$ cat src/rtl/char_pkg.sv
// Purpose: class codes, the default idle byte and the byte classifier shared by the feeder and the recognizer.
// Latency: n/a (types, constants and a pure combinational function).
// Backpressure: n/a.
package char_pkg;

  // Two-bit class code carried alongside every character; 2'b11 is never produced.
  typedef enum logic [1:0] {
    CLS_OTHER  = 2'b00,
    CLS_LETTER = 2'b01,
    CLS_DIGIT  = 2'b10
  } char_class_e;

  // Filler byte emitted while no data is buffered; the recognizer treats it as OTHER.
  localparam logic [7:0] DEFAULT_IDLE_CHAR = 8'h00;

  // ASCII letters and digits get their own class; everything else, including
  // any byte with the top bit set, falls into OTHER.
  function automatic char_class_e classify(input logic [7:0] b);
    char_class_e c;
    c = CLS_OTHER;
    if ((b >= 8'h41 && b <= 8'h5A) || (b >= 8'h61 && b <= 8'h7A)) begin
      c = CLS_LETTER;
    end else if (b >= 8'h30 && b <= 8'h39) begin
      c = CLS_DIGIT;
    end
    return c;
  endfunction

endpackage

$ cat src/rtl/char_fifo.sv
// Purpose: byte FIFO that drains its head every cycle it holds data.
// Latency: a byte written at edge N can be popped at edge N+1 at the earliest.
// Backpressure: writes are refused while full, even if a pop frees a slot in the same cycle.
module char_fifo #(
  parameter int DEPTH = 4
) (
  input  logic                         clk,
  input  logic                         reset,
  input  logic                         i_wr_vld,
  input  logic [7:0]                   i_wr_dat,
  output logic                         o_pop,
  output logic [7:0]                   o_head,
  output logic                         o_full,
  output logic                         o_empty,
  output logic [$clog2(DEPTH+1)-1:0]   o_count
);

  localparam int AW = $clog2(DEPTH);
  localparam int CW = $clog2(DEPTH + 1);

  logic [7:0]    r_mem [DEPTH];
  logic [AW-1:0] r_wr_ptr;
  logic [AW-1:0] r_rd_ptr;
  logic [CW-1:0] r_count;
  logic          w_push;

  // Full is judged on the registered count only, so a same-cycle pop never lets a write in.
  assign o_full  = (r_count == CW'(DEPTH));
  assign o_empty = (r_count == '0);
  assign w_push  = i_wr_vld && !o_full;
  assign o_pop   = !o_empty;
  assign o_head  = r_mem[r_rd_ptr];
  assign o_count = r_count;

  // Storage is not reset; the pointers and count decide which entries are meaningful.
  always_ff @(posedge clk) begin
    if (w_push) begin
      r_mem[r_wr_ptr] <= i_wr_dat;
    end
  end

  // Pointers wrap independently (DEPTH is a power of two); count tracks push minus pop.
  always_ff @(posedge clk) begin
    if (reset) begin
      r_wr_ptr <= '0;
      r_rd_ptr <= '0;
      r_count  <= '0;
    end else begin
      if (w_push) begin
        r_wr_ptr <= r_wr_ptr + AW'(1);
      end
      if (o_pop) begin
        r_rd_ptr <= r_rd_ptr + AW'(1);
      end
      case ({w_push, o_pop})
        2'b10:   r_count <= r_count + CW'(1);
        2'b01:   r_count <= r_count - CW'(1);
        default: r_count <= r_count;
      endcase
    end
  end

endmodule

$ cat src/rtl/char_feeder.sv
// Purpose: buffers a bursty byte stream and feeds one classified character per cycle to the recognizer (optional CHAR_FOLD_EN lowercases A-Z on output).
// Latency: byte accepted at edge N appears on char_out after edge N+1; idle filler whenever the FIFO is empty.
// Backpressure: in_ready = !full from the registered count; the downstream side never stalls.
module char_feeder
  import char_pkg::*;
#(
  parameter int         DEPTH     = 4,
  parameter logic [7:0] IDLE_CHAR = DEFAULT_IDLE_CHAR
) (
  input  logic                        clk,
  input  logic                        reset,
  input  logic [7:0]                  in_data,
  input  logic                        in_valid,
  output logic                        in_ready,
  output logic [7:0]                  char_out,
  output logic                        char_valid,
  output logic [1:0]                  char_class,
  output logic [$clog2(DEPTH+1)-1:0]  level
);

  logic                        w_pop;
  logic [7:0]                  w_head;
  logic                        w_full;
  logic                        w_empty;
  logic [$clog2(DEPTH+1)-1:0]  w_count;
  logic [7:0]                  w_char;
  char_class_e                 w_class;

  logic [7:0]  r_char_out;
  logic        r_char_valid;
  char_class_e r_char_class;

  char_fifo #(
    .DEPTH (DEPTH)
  ) u_fifo (
    .clk      (clk),
    .reset    (reset),
    .i_wr_vld (in_valid),
    .i_wr_dat (in_data),
    .o_pop    (w_pop),
    .o_head   (w_head),
    .o_full   (w_full),
    .o_empty  (w_empty),
    .o_count  (w_count)
  );

  assign in_ready   = !w_full;
  assign level      = w_count;
  assign char_out   = r_char_out;
  assign char_valid = r_char_valid;
  assign char_class = r_char_class;

  // Classify and (optionally) fold the FIFO head; folding never changes the class.
  always_comb begin
    w_class = classify(w_head);
    w_char  = w_head;
`ifdef CHAR_FOLD_EN
    if (w_head >= 8'h41 && w_head <= 8'h5A) begin
      w_char = w_head + 8'h20;
    end
`else
    // Output is the stored byte untouched.
`endif
  end

  // Output register: load the head on every pop, otherwise emit the idle filler.
  always_ff @(posedge clk) begin
    if (reset) begin
      r_char_out   <= IDLE_CHAR;
      r_char_valid <= 1'b0;
      r_char_class <= CLS_OTHER;
    end else if (w_pop) begin
      r_char_out   <= w_char;
      r_char_valid <= 1'b1;
      r_char_class <= w_class;
    end else begin
      r_char_out   <= IDLE_CHAR;
      r_char_valid <= 1'b0;
      r_char_class <= CLS_OTHER;
    end
  end

  // w_empty is the complement of w_pop; kept as a named net for readability of the FIFO interface.
  logic w_unused;
  assign w_unused = w_empty;

endmodule

$ cat config.mk
export PLATFORM = asap7
export DESIGN_NAME = char_feeder
export DESIGN_NICKNAME = d
export VERILOG_FILES = /design/src/rtl/char_pkg.sv /design/src/rtl/char_fifo.sv /design/src/rtl/char_feeder.sv
export SDC_FILE = /design/constraint.sdc
export NUM_CORES = 1
export LEC_CHECK = 0
export BUFFER_PORTS_ARGS = -buffer_cell BUFx2_ASAP7_75t_R
export CAP_MARGIN = 20
export CORE_ASPECT_RATIO = 1.4
export CORE_UTILIZATION = 57
export CORNER = BC
export CTS_BUF_LIST = BUFx16f_ASAP7_75t_R
export DETAILED_ROUTE_END_ITERATION = 6
export PLACE_DENSITY = 0.87
export SLEW_MARGIN = 10
export SYNTH_ARGS = -nofsm -noshare
export SYNTH_HDL_FRONTEND = slang
export SYNTH_HIERARCHICAL = 1
export SYNTH_MINIMUM_KEEP_SIZE = 0
export SYNTH_SLANG_ARGS = --single-unit
$ cat constraint.sdc
# times in ps, capacitances in fF
create_clock -name clk -period 380 [get_ports clk]
set_input_delay 76 -clock clk [delete_from_list [all_inputs] [get_ports clk]]
set_output_delay 76 -clock clk [all_outputs]
set_load 3 [all_outputs]
; Yosys cells after proc, flatten, opt, wreduce, memory -nomap -nowiden
; Memories as Yosys holds them, arrays and structs flattened. A register that Yosys moved wholly into a read port is not among the register bits.
; Cells that the tools add are included.
; Widths: inputs -> output; s select.
[totals]
register_bits = 18
mem_bits_rw = 32
input_bits = 11
output_inout_bits = 15
n_memories = 1
[classes]
addsub = 4
n_lt_le_gt_ge = 6
eq_ne = 3
muxes = 8
n_reduce_logical = 11
[mem_list]
columns = name, depth, word_bits, read_ports, rd_clocked_by_memory_dff, wr, line_no
row1 = u_fifo.r_mem, 4, 8, 1, 1, 1, char_fifo.sv:21  ; logic [7:0] r_mem [DEPTH];
[ops]
columns = cell, count
row1 = $ge 8x7->1 const B, 2
row2 = $le 8x7->1 const B, 2
row3 = $ge 8x6->1 const B, 1
row4 = $le 8x6->1 const B, 1
row5 = $mux 2, 3
row6 = $pmux 3 s2, 1
row7 = $add 2x1->2 const B, 2
row8 = $logic_and 1x1->1, 4
row9 = $mux 1, 4
row10 = $add 3x1->3 const B, 1
row11 = $eq 3x3->1 const B, 1
row12 = $logic_not 3->1, 1
row13 = $reduce_or 3->1, 1
row14 = $sub 3x1->3 const B, 1
row15 = $eq 2x1->1 const B, 1
row16 = $eq 2x2->1 const B, 1
row17 = $logic_not 1->1, 2
row18 = $reduce_bool 2->1, 1
row19 = $reduce_or 2->1, 1
row20 = $logic_or 1x1->1, 1

; Longest topological paths before layout
; Gate-level depths: netlist of the first run.
[depth]
ltp_word = 5
depth_mapped = 7
mapped_depth_nobuf = 6

; Hierarchy
; Netlist of the first run, hierarchy kept.
[by_module_without_submodules]
columns = mod, n_inst, cells_each, area_per_inst_um2, seq_area_each_um2
row1 = char_fifo, 1, 219, 27.367, 11.956
row2 = char_feeder, 1, 42, 5.803, 3.208

; Least setup slack after synthesis of the first run
; No wires, ideal clock.
[synth_timing]
path_type = register to register
from = reg (tool-made name)
to = reg r_char_class[0], in the netlist char_class[0]
arrival_ps = 189.5
t_required_ps = 364.6
setup_slack_ps = 175.1
stages_incl_launch_ff = 8
path_cell_list = DFFHQNx1 -> BUFx2 -> NAND2x1 -> OA211x2 -> AO21x1 -> AO21x1 -> NAND3x1 -> AND4x2
[synth_lines]
columns = item, line_no
row1 = to (signal assigned), char_feeder.sv:75  ; r_char_class <= w_class;
row2 = to (decl), char_feeder.sv:31  ; char_class_e r_char_class;

==> metrics, run 1 <==
min Tclk post-route 227 ps; Num Clock Sinks 52; Hold Crit Class register to register; final cycle utilization of the critical path 59.8%; clock root buffer BUFx16f; flops & latches, synth 52; Area growth syn-to-layout 13.3%; Total Die Area 93.1 µm²; dpl cells 341; Ys Warns 33; drt initial violations 34; total global routing overflow 0; Crit path max-delay family compound AO/OA/AOI/OAI gates; Ports 26; CP peak stage delay 60 ps; via count 2033; Syn Nets 272; gr usage total 6.66%; sequential element share of the synthesized area 45.7%; Design Area, Final 37.6 µm²; number of global-route vias before repair 1936; H-tree lvl count 2; CTS tree done; first-pass GRT wire length 804 µm; crit-path cells BUFx3 > NAND2x1 > OA211x2 > AO21x1 > AO21x1 > NAND3x1 > AND4x2; max-cap violation count 0; final net count 293; mean area per synthesized cell 0.127 µm²; Initial Util 58.4%; Worst slew margin 66.4%; Worst-path clk slew 10 ps; Slowest cell on crit path DFFHQNx1; area occupied by registers 15.2 µm²; core area 56.8 µm²; worst-case clock buffer depth 2; Levels on crit path 7; share of cells above drive strength 1 28.6%; Skew-Pair Late Insertion Delay 32 ps; TritonCTS Buffers 5; cell mode on critical path AO21x1; post_cts resized 0; RSZ-0062 raised after global routing no; WL M3 228 µm; Final Max Tran Viols 0; crit-path max FO 24; Setup Skew 2.40 ps; FILL cells 292; routability cong. 0.489; Max Clk Rate 4400 MHz; Critical Setup Path Class register to register; area occupied by multi-input gates 14.6 µm²; WP data arrival 251 ps; Synth Instances 261; pwr/cell area 17000 nW/µm²; LEAKAGE 0.0223 µW; Yosys top cell area share 45.7%; post-CTS setup buffer count 0; number of buffers added on ports 25; drt drc 0; top post-synthesis cells by area DFFHQNx1 46%, AO21x1 8.4%, NAND2x1 7.1%; worst-case reg-to-reg path depth 7; Slew @ Worst Pin 108 ps; Rows 33; post-route ant nets 0; Netlist cell types 26; die width 8.45 µm; Setup crit start kind register; Cell Area, Placed 35.8 µm²; setup TNS 0 ps; Post-CTS Hold Buffers 0; drt total wl 456 µm; via/cell ratio 5.83; die height 11.0 µm; worst path bufs/invs 1; maximum vdd drop 3.95 mV; Final setup violation count 0; post-detailed-route wirelength per cell 1.31 µm; largest net degree at the start of global routing 25; final hold viol count 0; # diodes 0; crit path capture type register; HPWL Detailed 353 µm; Reg2Reg Setup Slack 153 ps; drt pass-1 iters 2; fin cells 349; Post-Syn Area 33.2 µm²; outcome finished clean; worst hold stages 2; DR WL M4 39 µm; WP data required 404 ps; leading area contributor after synthesis DFFHQNx1; M2 WL 172 µm
==> synthesized netlist by cell type, drive strengths merged <==
cell and count:
DFFHQN 52, INV 48, AO21 34, NAND2 28
AND3 19, NOR2 19, OA21 19, BUF 12
OA211 11, AND2 5, OAI21 3, OR3 3
AND4 2, AO211 1, AOI21 1, NAND3 1
OR2 1, OR5 1, XOR2 1
==> tightest hold or removal path: stages (launching register included) <==
cell	delay (ps)
DFFHQNx1	38
NAND2x1	7
OA21x2	11
==> cells by family after synthesis <==
group / share of synthesized area, %
AO/OA/AOI/OAI: 20.9
AND/OR/NAND/NOR: 22.7
buffers and inverters: 10.2
flip-flops: 45.7
XOR/XNOR: 0.484
==> cells in the final DEF, fill, tap and decap left out, drive strengths merged <==
cell	instances
OAI21	3
INV	51
AND3	19
AND4	2
OR2	1
NAND2	28
OR3	3
AO21	34
OR5	1
AO211	1
AND2	5
AOI21	1
XOR2	1
NAND3	1
BUF	31
DFFHQN	52
OA21	19
NOR2	19
OA211	11
==> worst paths after layout <==
kind / start / end
setup reg to reg: register / char_class[0]$_SDFF_PP0_
setup / recovery: register / char_class[0]$_SDFF_PP0_
hold reg to reg: u_fifo/r_mem[0][3]$_DFFE_PP_ / u_fifo/r_mem[0][3]$_DFFE_PP_
hold / removal: u_fifo/r_mem[0][3]$_DFFE_PP_ / u_fifo/r_mem[0][3]$_DFFE_PP_
==> routing by layer <==
metal	vias up	GRT usage [%]	share of wire (%)
M5	0	2.24	3.5
M1	875	-	-
M4	19	2.43	8.6
M6	0	0	0
M2	1050	14.0	38
M3	89	13.8	50
M7	-	0	0
==> power breakdown <==
group          internal, µW  total (µW)  switching, µW  leakage, µW
Sequential              273         306           32.3      0.00799
Combinational          72.1         128           55.9       0.0125
Clock                   124         204           80.0      0.00179
==> through the flow <==
stage               util (%)  setup slack, ps  power, µW  hold slack, ps
finish                  66.2              153        638            45.6
global route            66.2              147        655            46.7
CTS                     66.2              154        640            45.6
detailed placement      63.0              150        439            45.0
global placement        63.0              153        436            45.0
floorplan                  -              175        424            43.9
==> state kept, by name, indices dropped and copies added (netlist names), named ones only <==
register	count
char_valid	1
char_out	8
char_class	2
u_fifo/r_mem	32
u_fifo/o_count	3
u_fifo/r_rd_ptr	2
u_fifo/r_wr_ptr	2
==> cell type report <==
type	count	area share, %
inverters	48	5.66
flip-flops and latches	52	40.3
clock inverters	3	0.621
well taps	66	5.12
repair buffers	26	5.08
multi-input cells	149	38.9
clock buffers	5	4.27
(Power assumes the default switching activity.)
==> run 2: changes to the inputs <==
==> constraint.sdc (replaced) <==
# times in ps, capacitances in fF
create_clock -name clk -period 230 [get_ports clk]
set_input_delay 46 -clock clk [delete_from_list [all_inputs] [get_ports clk]]
set_output_delay 46 -clock clk [all_outputs]
set_load 3 [all_outputs]
==> metrics, run 2 (synthesis results as in run 1) <==
share of cells above drive strength 1 29.5% (+0.85 points); Initial Util 58.4% (unchanged); CTS tree done; via count 2065 (+1.6%); pwr/cell area 29600 nW/µm² (+74%); max reg flops 32 (unchanged); Num Clock Sinks 52 (unchanged); number of buffers added on ports 25 (unchanged); Max Clk Rate 5060 MHz; utilization after layout 67.4% (+1.2 points); gr usage total 7.30% (+0.64 points); first-pass GRT wire length 866 µm (+7.7%); core area 56.8 µm² (unchanged); routability cong. 0.475 (-2.8%); Ports 26 (unchanged); leading cell type in the layout, fill and taps excluded DFFHQNx1; Critical Setup Path Class register to output port; # diodes 0 (unchanged); WP data required 184 ps (-220 ps); post-route ant nets 0 (unchanged); drt initial violations 30 (-12%); Worst slew margin 66.3% (-0.12 points); Setup WS post-layout 32.2 ps (-120 ps); HPWL Detailed 354 µm (+0.37%); post_cts resized 0 (unchanged); Final setup violation count 0 (unchanged); drt drc 0 (unchanged); die height 11.0 µm (unchanged); max-cap violation count 0 (unchanged); Total Die Area 93.1 µm² (unchanged); Skew-Pair Late Insertion Delay 33 ps (about the same); Slew @ Worst Pin 108 ps (+0.386 ps); Design Area, Final 38.3 µm² (+1.9%); Worst-path clk slew 10 ps (about the same); LEAKAGE 0.0232 µW (+4.1%); Post-CTS Hold Buffers 0 (unchanged); final cycle utilization of the critical path 86.0%; most frequent cells in the layout 52 x DFFHQNx1, 46 x INVx1, 32 x AO21x1; FILL cells 273 (-6.5%); Rows 33 (unchanged); post-CTS setup buffer count 0 (unchanged); setup TNS 0 ps (unchanged); Hold Crit Class primary input to register; largest net degree at the start of global routing 33 (+32%); final net count 295 (+0.68%); Area growth syn-to-layout 15.4%; area occupied by registers 15.2 µm² (unchanged); crit path capture type output port; maximum vdd drop 9.25 mV (+130%); min Tclk post-route 198 ps; Setup Skew 2.82 ps (+0.416 ps); drt total wl 508 µm (+11%); final hold viol count 0 (unchanged); crit-path max FO 5 (-79%); TritonCTS Buffers 5 (unchanged); Cell Area, Placed 36.0 µm² (+0.65%); H-tree lvl count 2 (unchanged); area occupied by multi-input gates 14.6 µm² (unchanged); via/cell ratio 5.88 (+1.0%); Setup crit start kind register; drt pass-1 iters 2 (unchanged); number of global-route vias before repair 2026 (+4.6%); WP data arrival 152 ps (-99 ps); largest reg by FF count u_fifo/r_mem; RSZ-0062 raised after global routing no; Fin Hold WS 27.8 ps (-17.8 ps); die width 8.45 µm (unchanged); Final Max Tran Viols 0 (unchanged); post-detailed-route wirelength per cell 1.45 µm (+11%); total global routing overflow 0 (unchanged); worst-case clock buffer depth 2 (unchanged); pre-CTS setup slack 33.1 ps (-117 ps); clock root buffer BUFx16f; outcome finished clean
## run 2: routing by layer
metal | part of all wire (%) | vias up | wire length [µm] | GRT usage [%]
M3 | 52 | 80 | 263 | 15.6
M6 | 0 | 0 | 0 | 0
M4 | 7.1 | 20 | 36 | 2.52
M2 | 37 | 1086 | 189 | 14.8
M1 | - | 879 | - | -
M5 | 3.5 | 0 | 18 | 2.51
M7 | 0 | - | 0 | 0
## run 2: layout make-up
| class | instances | area share, % |
|---|---|---|
| inverters | 48 | 5.56 |
| clock inverters | 1 | 0.152 |
| clock buffers | 7 | 5.86 |
| well taps | 66 | 5.03 |
| flip-flops and latches | 52 | 39.6 |
| multi-input cells | 149 | 38.2 |
| repair buffers | 28 | 5.60 |
## run 2: path summary, 6_finish.rpt
kind                             startpoint                               to  slack [ps]  cells after the start
max          u_fifo/o_count[1]$_SDFFE_PP0P_                         in_ready          32                      5
min                                   reset  u_fifo/r_wr_ptr[1]$_SDFFE_PP0P_          28                      2
max reg2reg                        register         char_class[0]$_SDFF_PP0_          36                      7
min reg2reg    u_fifo/r_mem[0][1]$_DFFE_PP_     u_fifo/r_mem[0][1]$_DFFE_PP_          45                      2
## run 2: report_power, final
part / switching [µW] / internal [µW]
clock: 134 / 278
combinational: 98.5 / 121
sequential: 50.8 / 452
total: 283 / 850
## run 2: worst max-delay path, cell delays in order (launching register included)
cell and delay (ps):
DFFHQNx1 51, AND2x4 24, NAND2x1 10, INVx1 10, INVx1 7, BUFx2 16
## run 2: per-stage QoR
stage	power, µW	std cells
final	1130	351
after global routing	1160	351
after CTS	1140	351
after detailed placement	727	343
after global placement	723	343
after floorplan	701	261
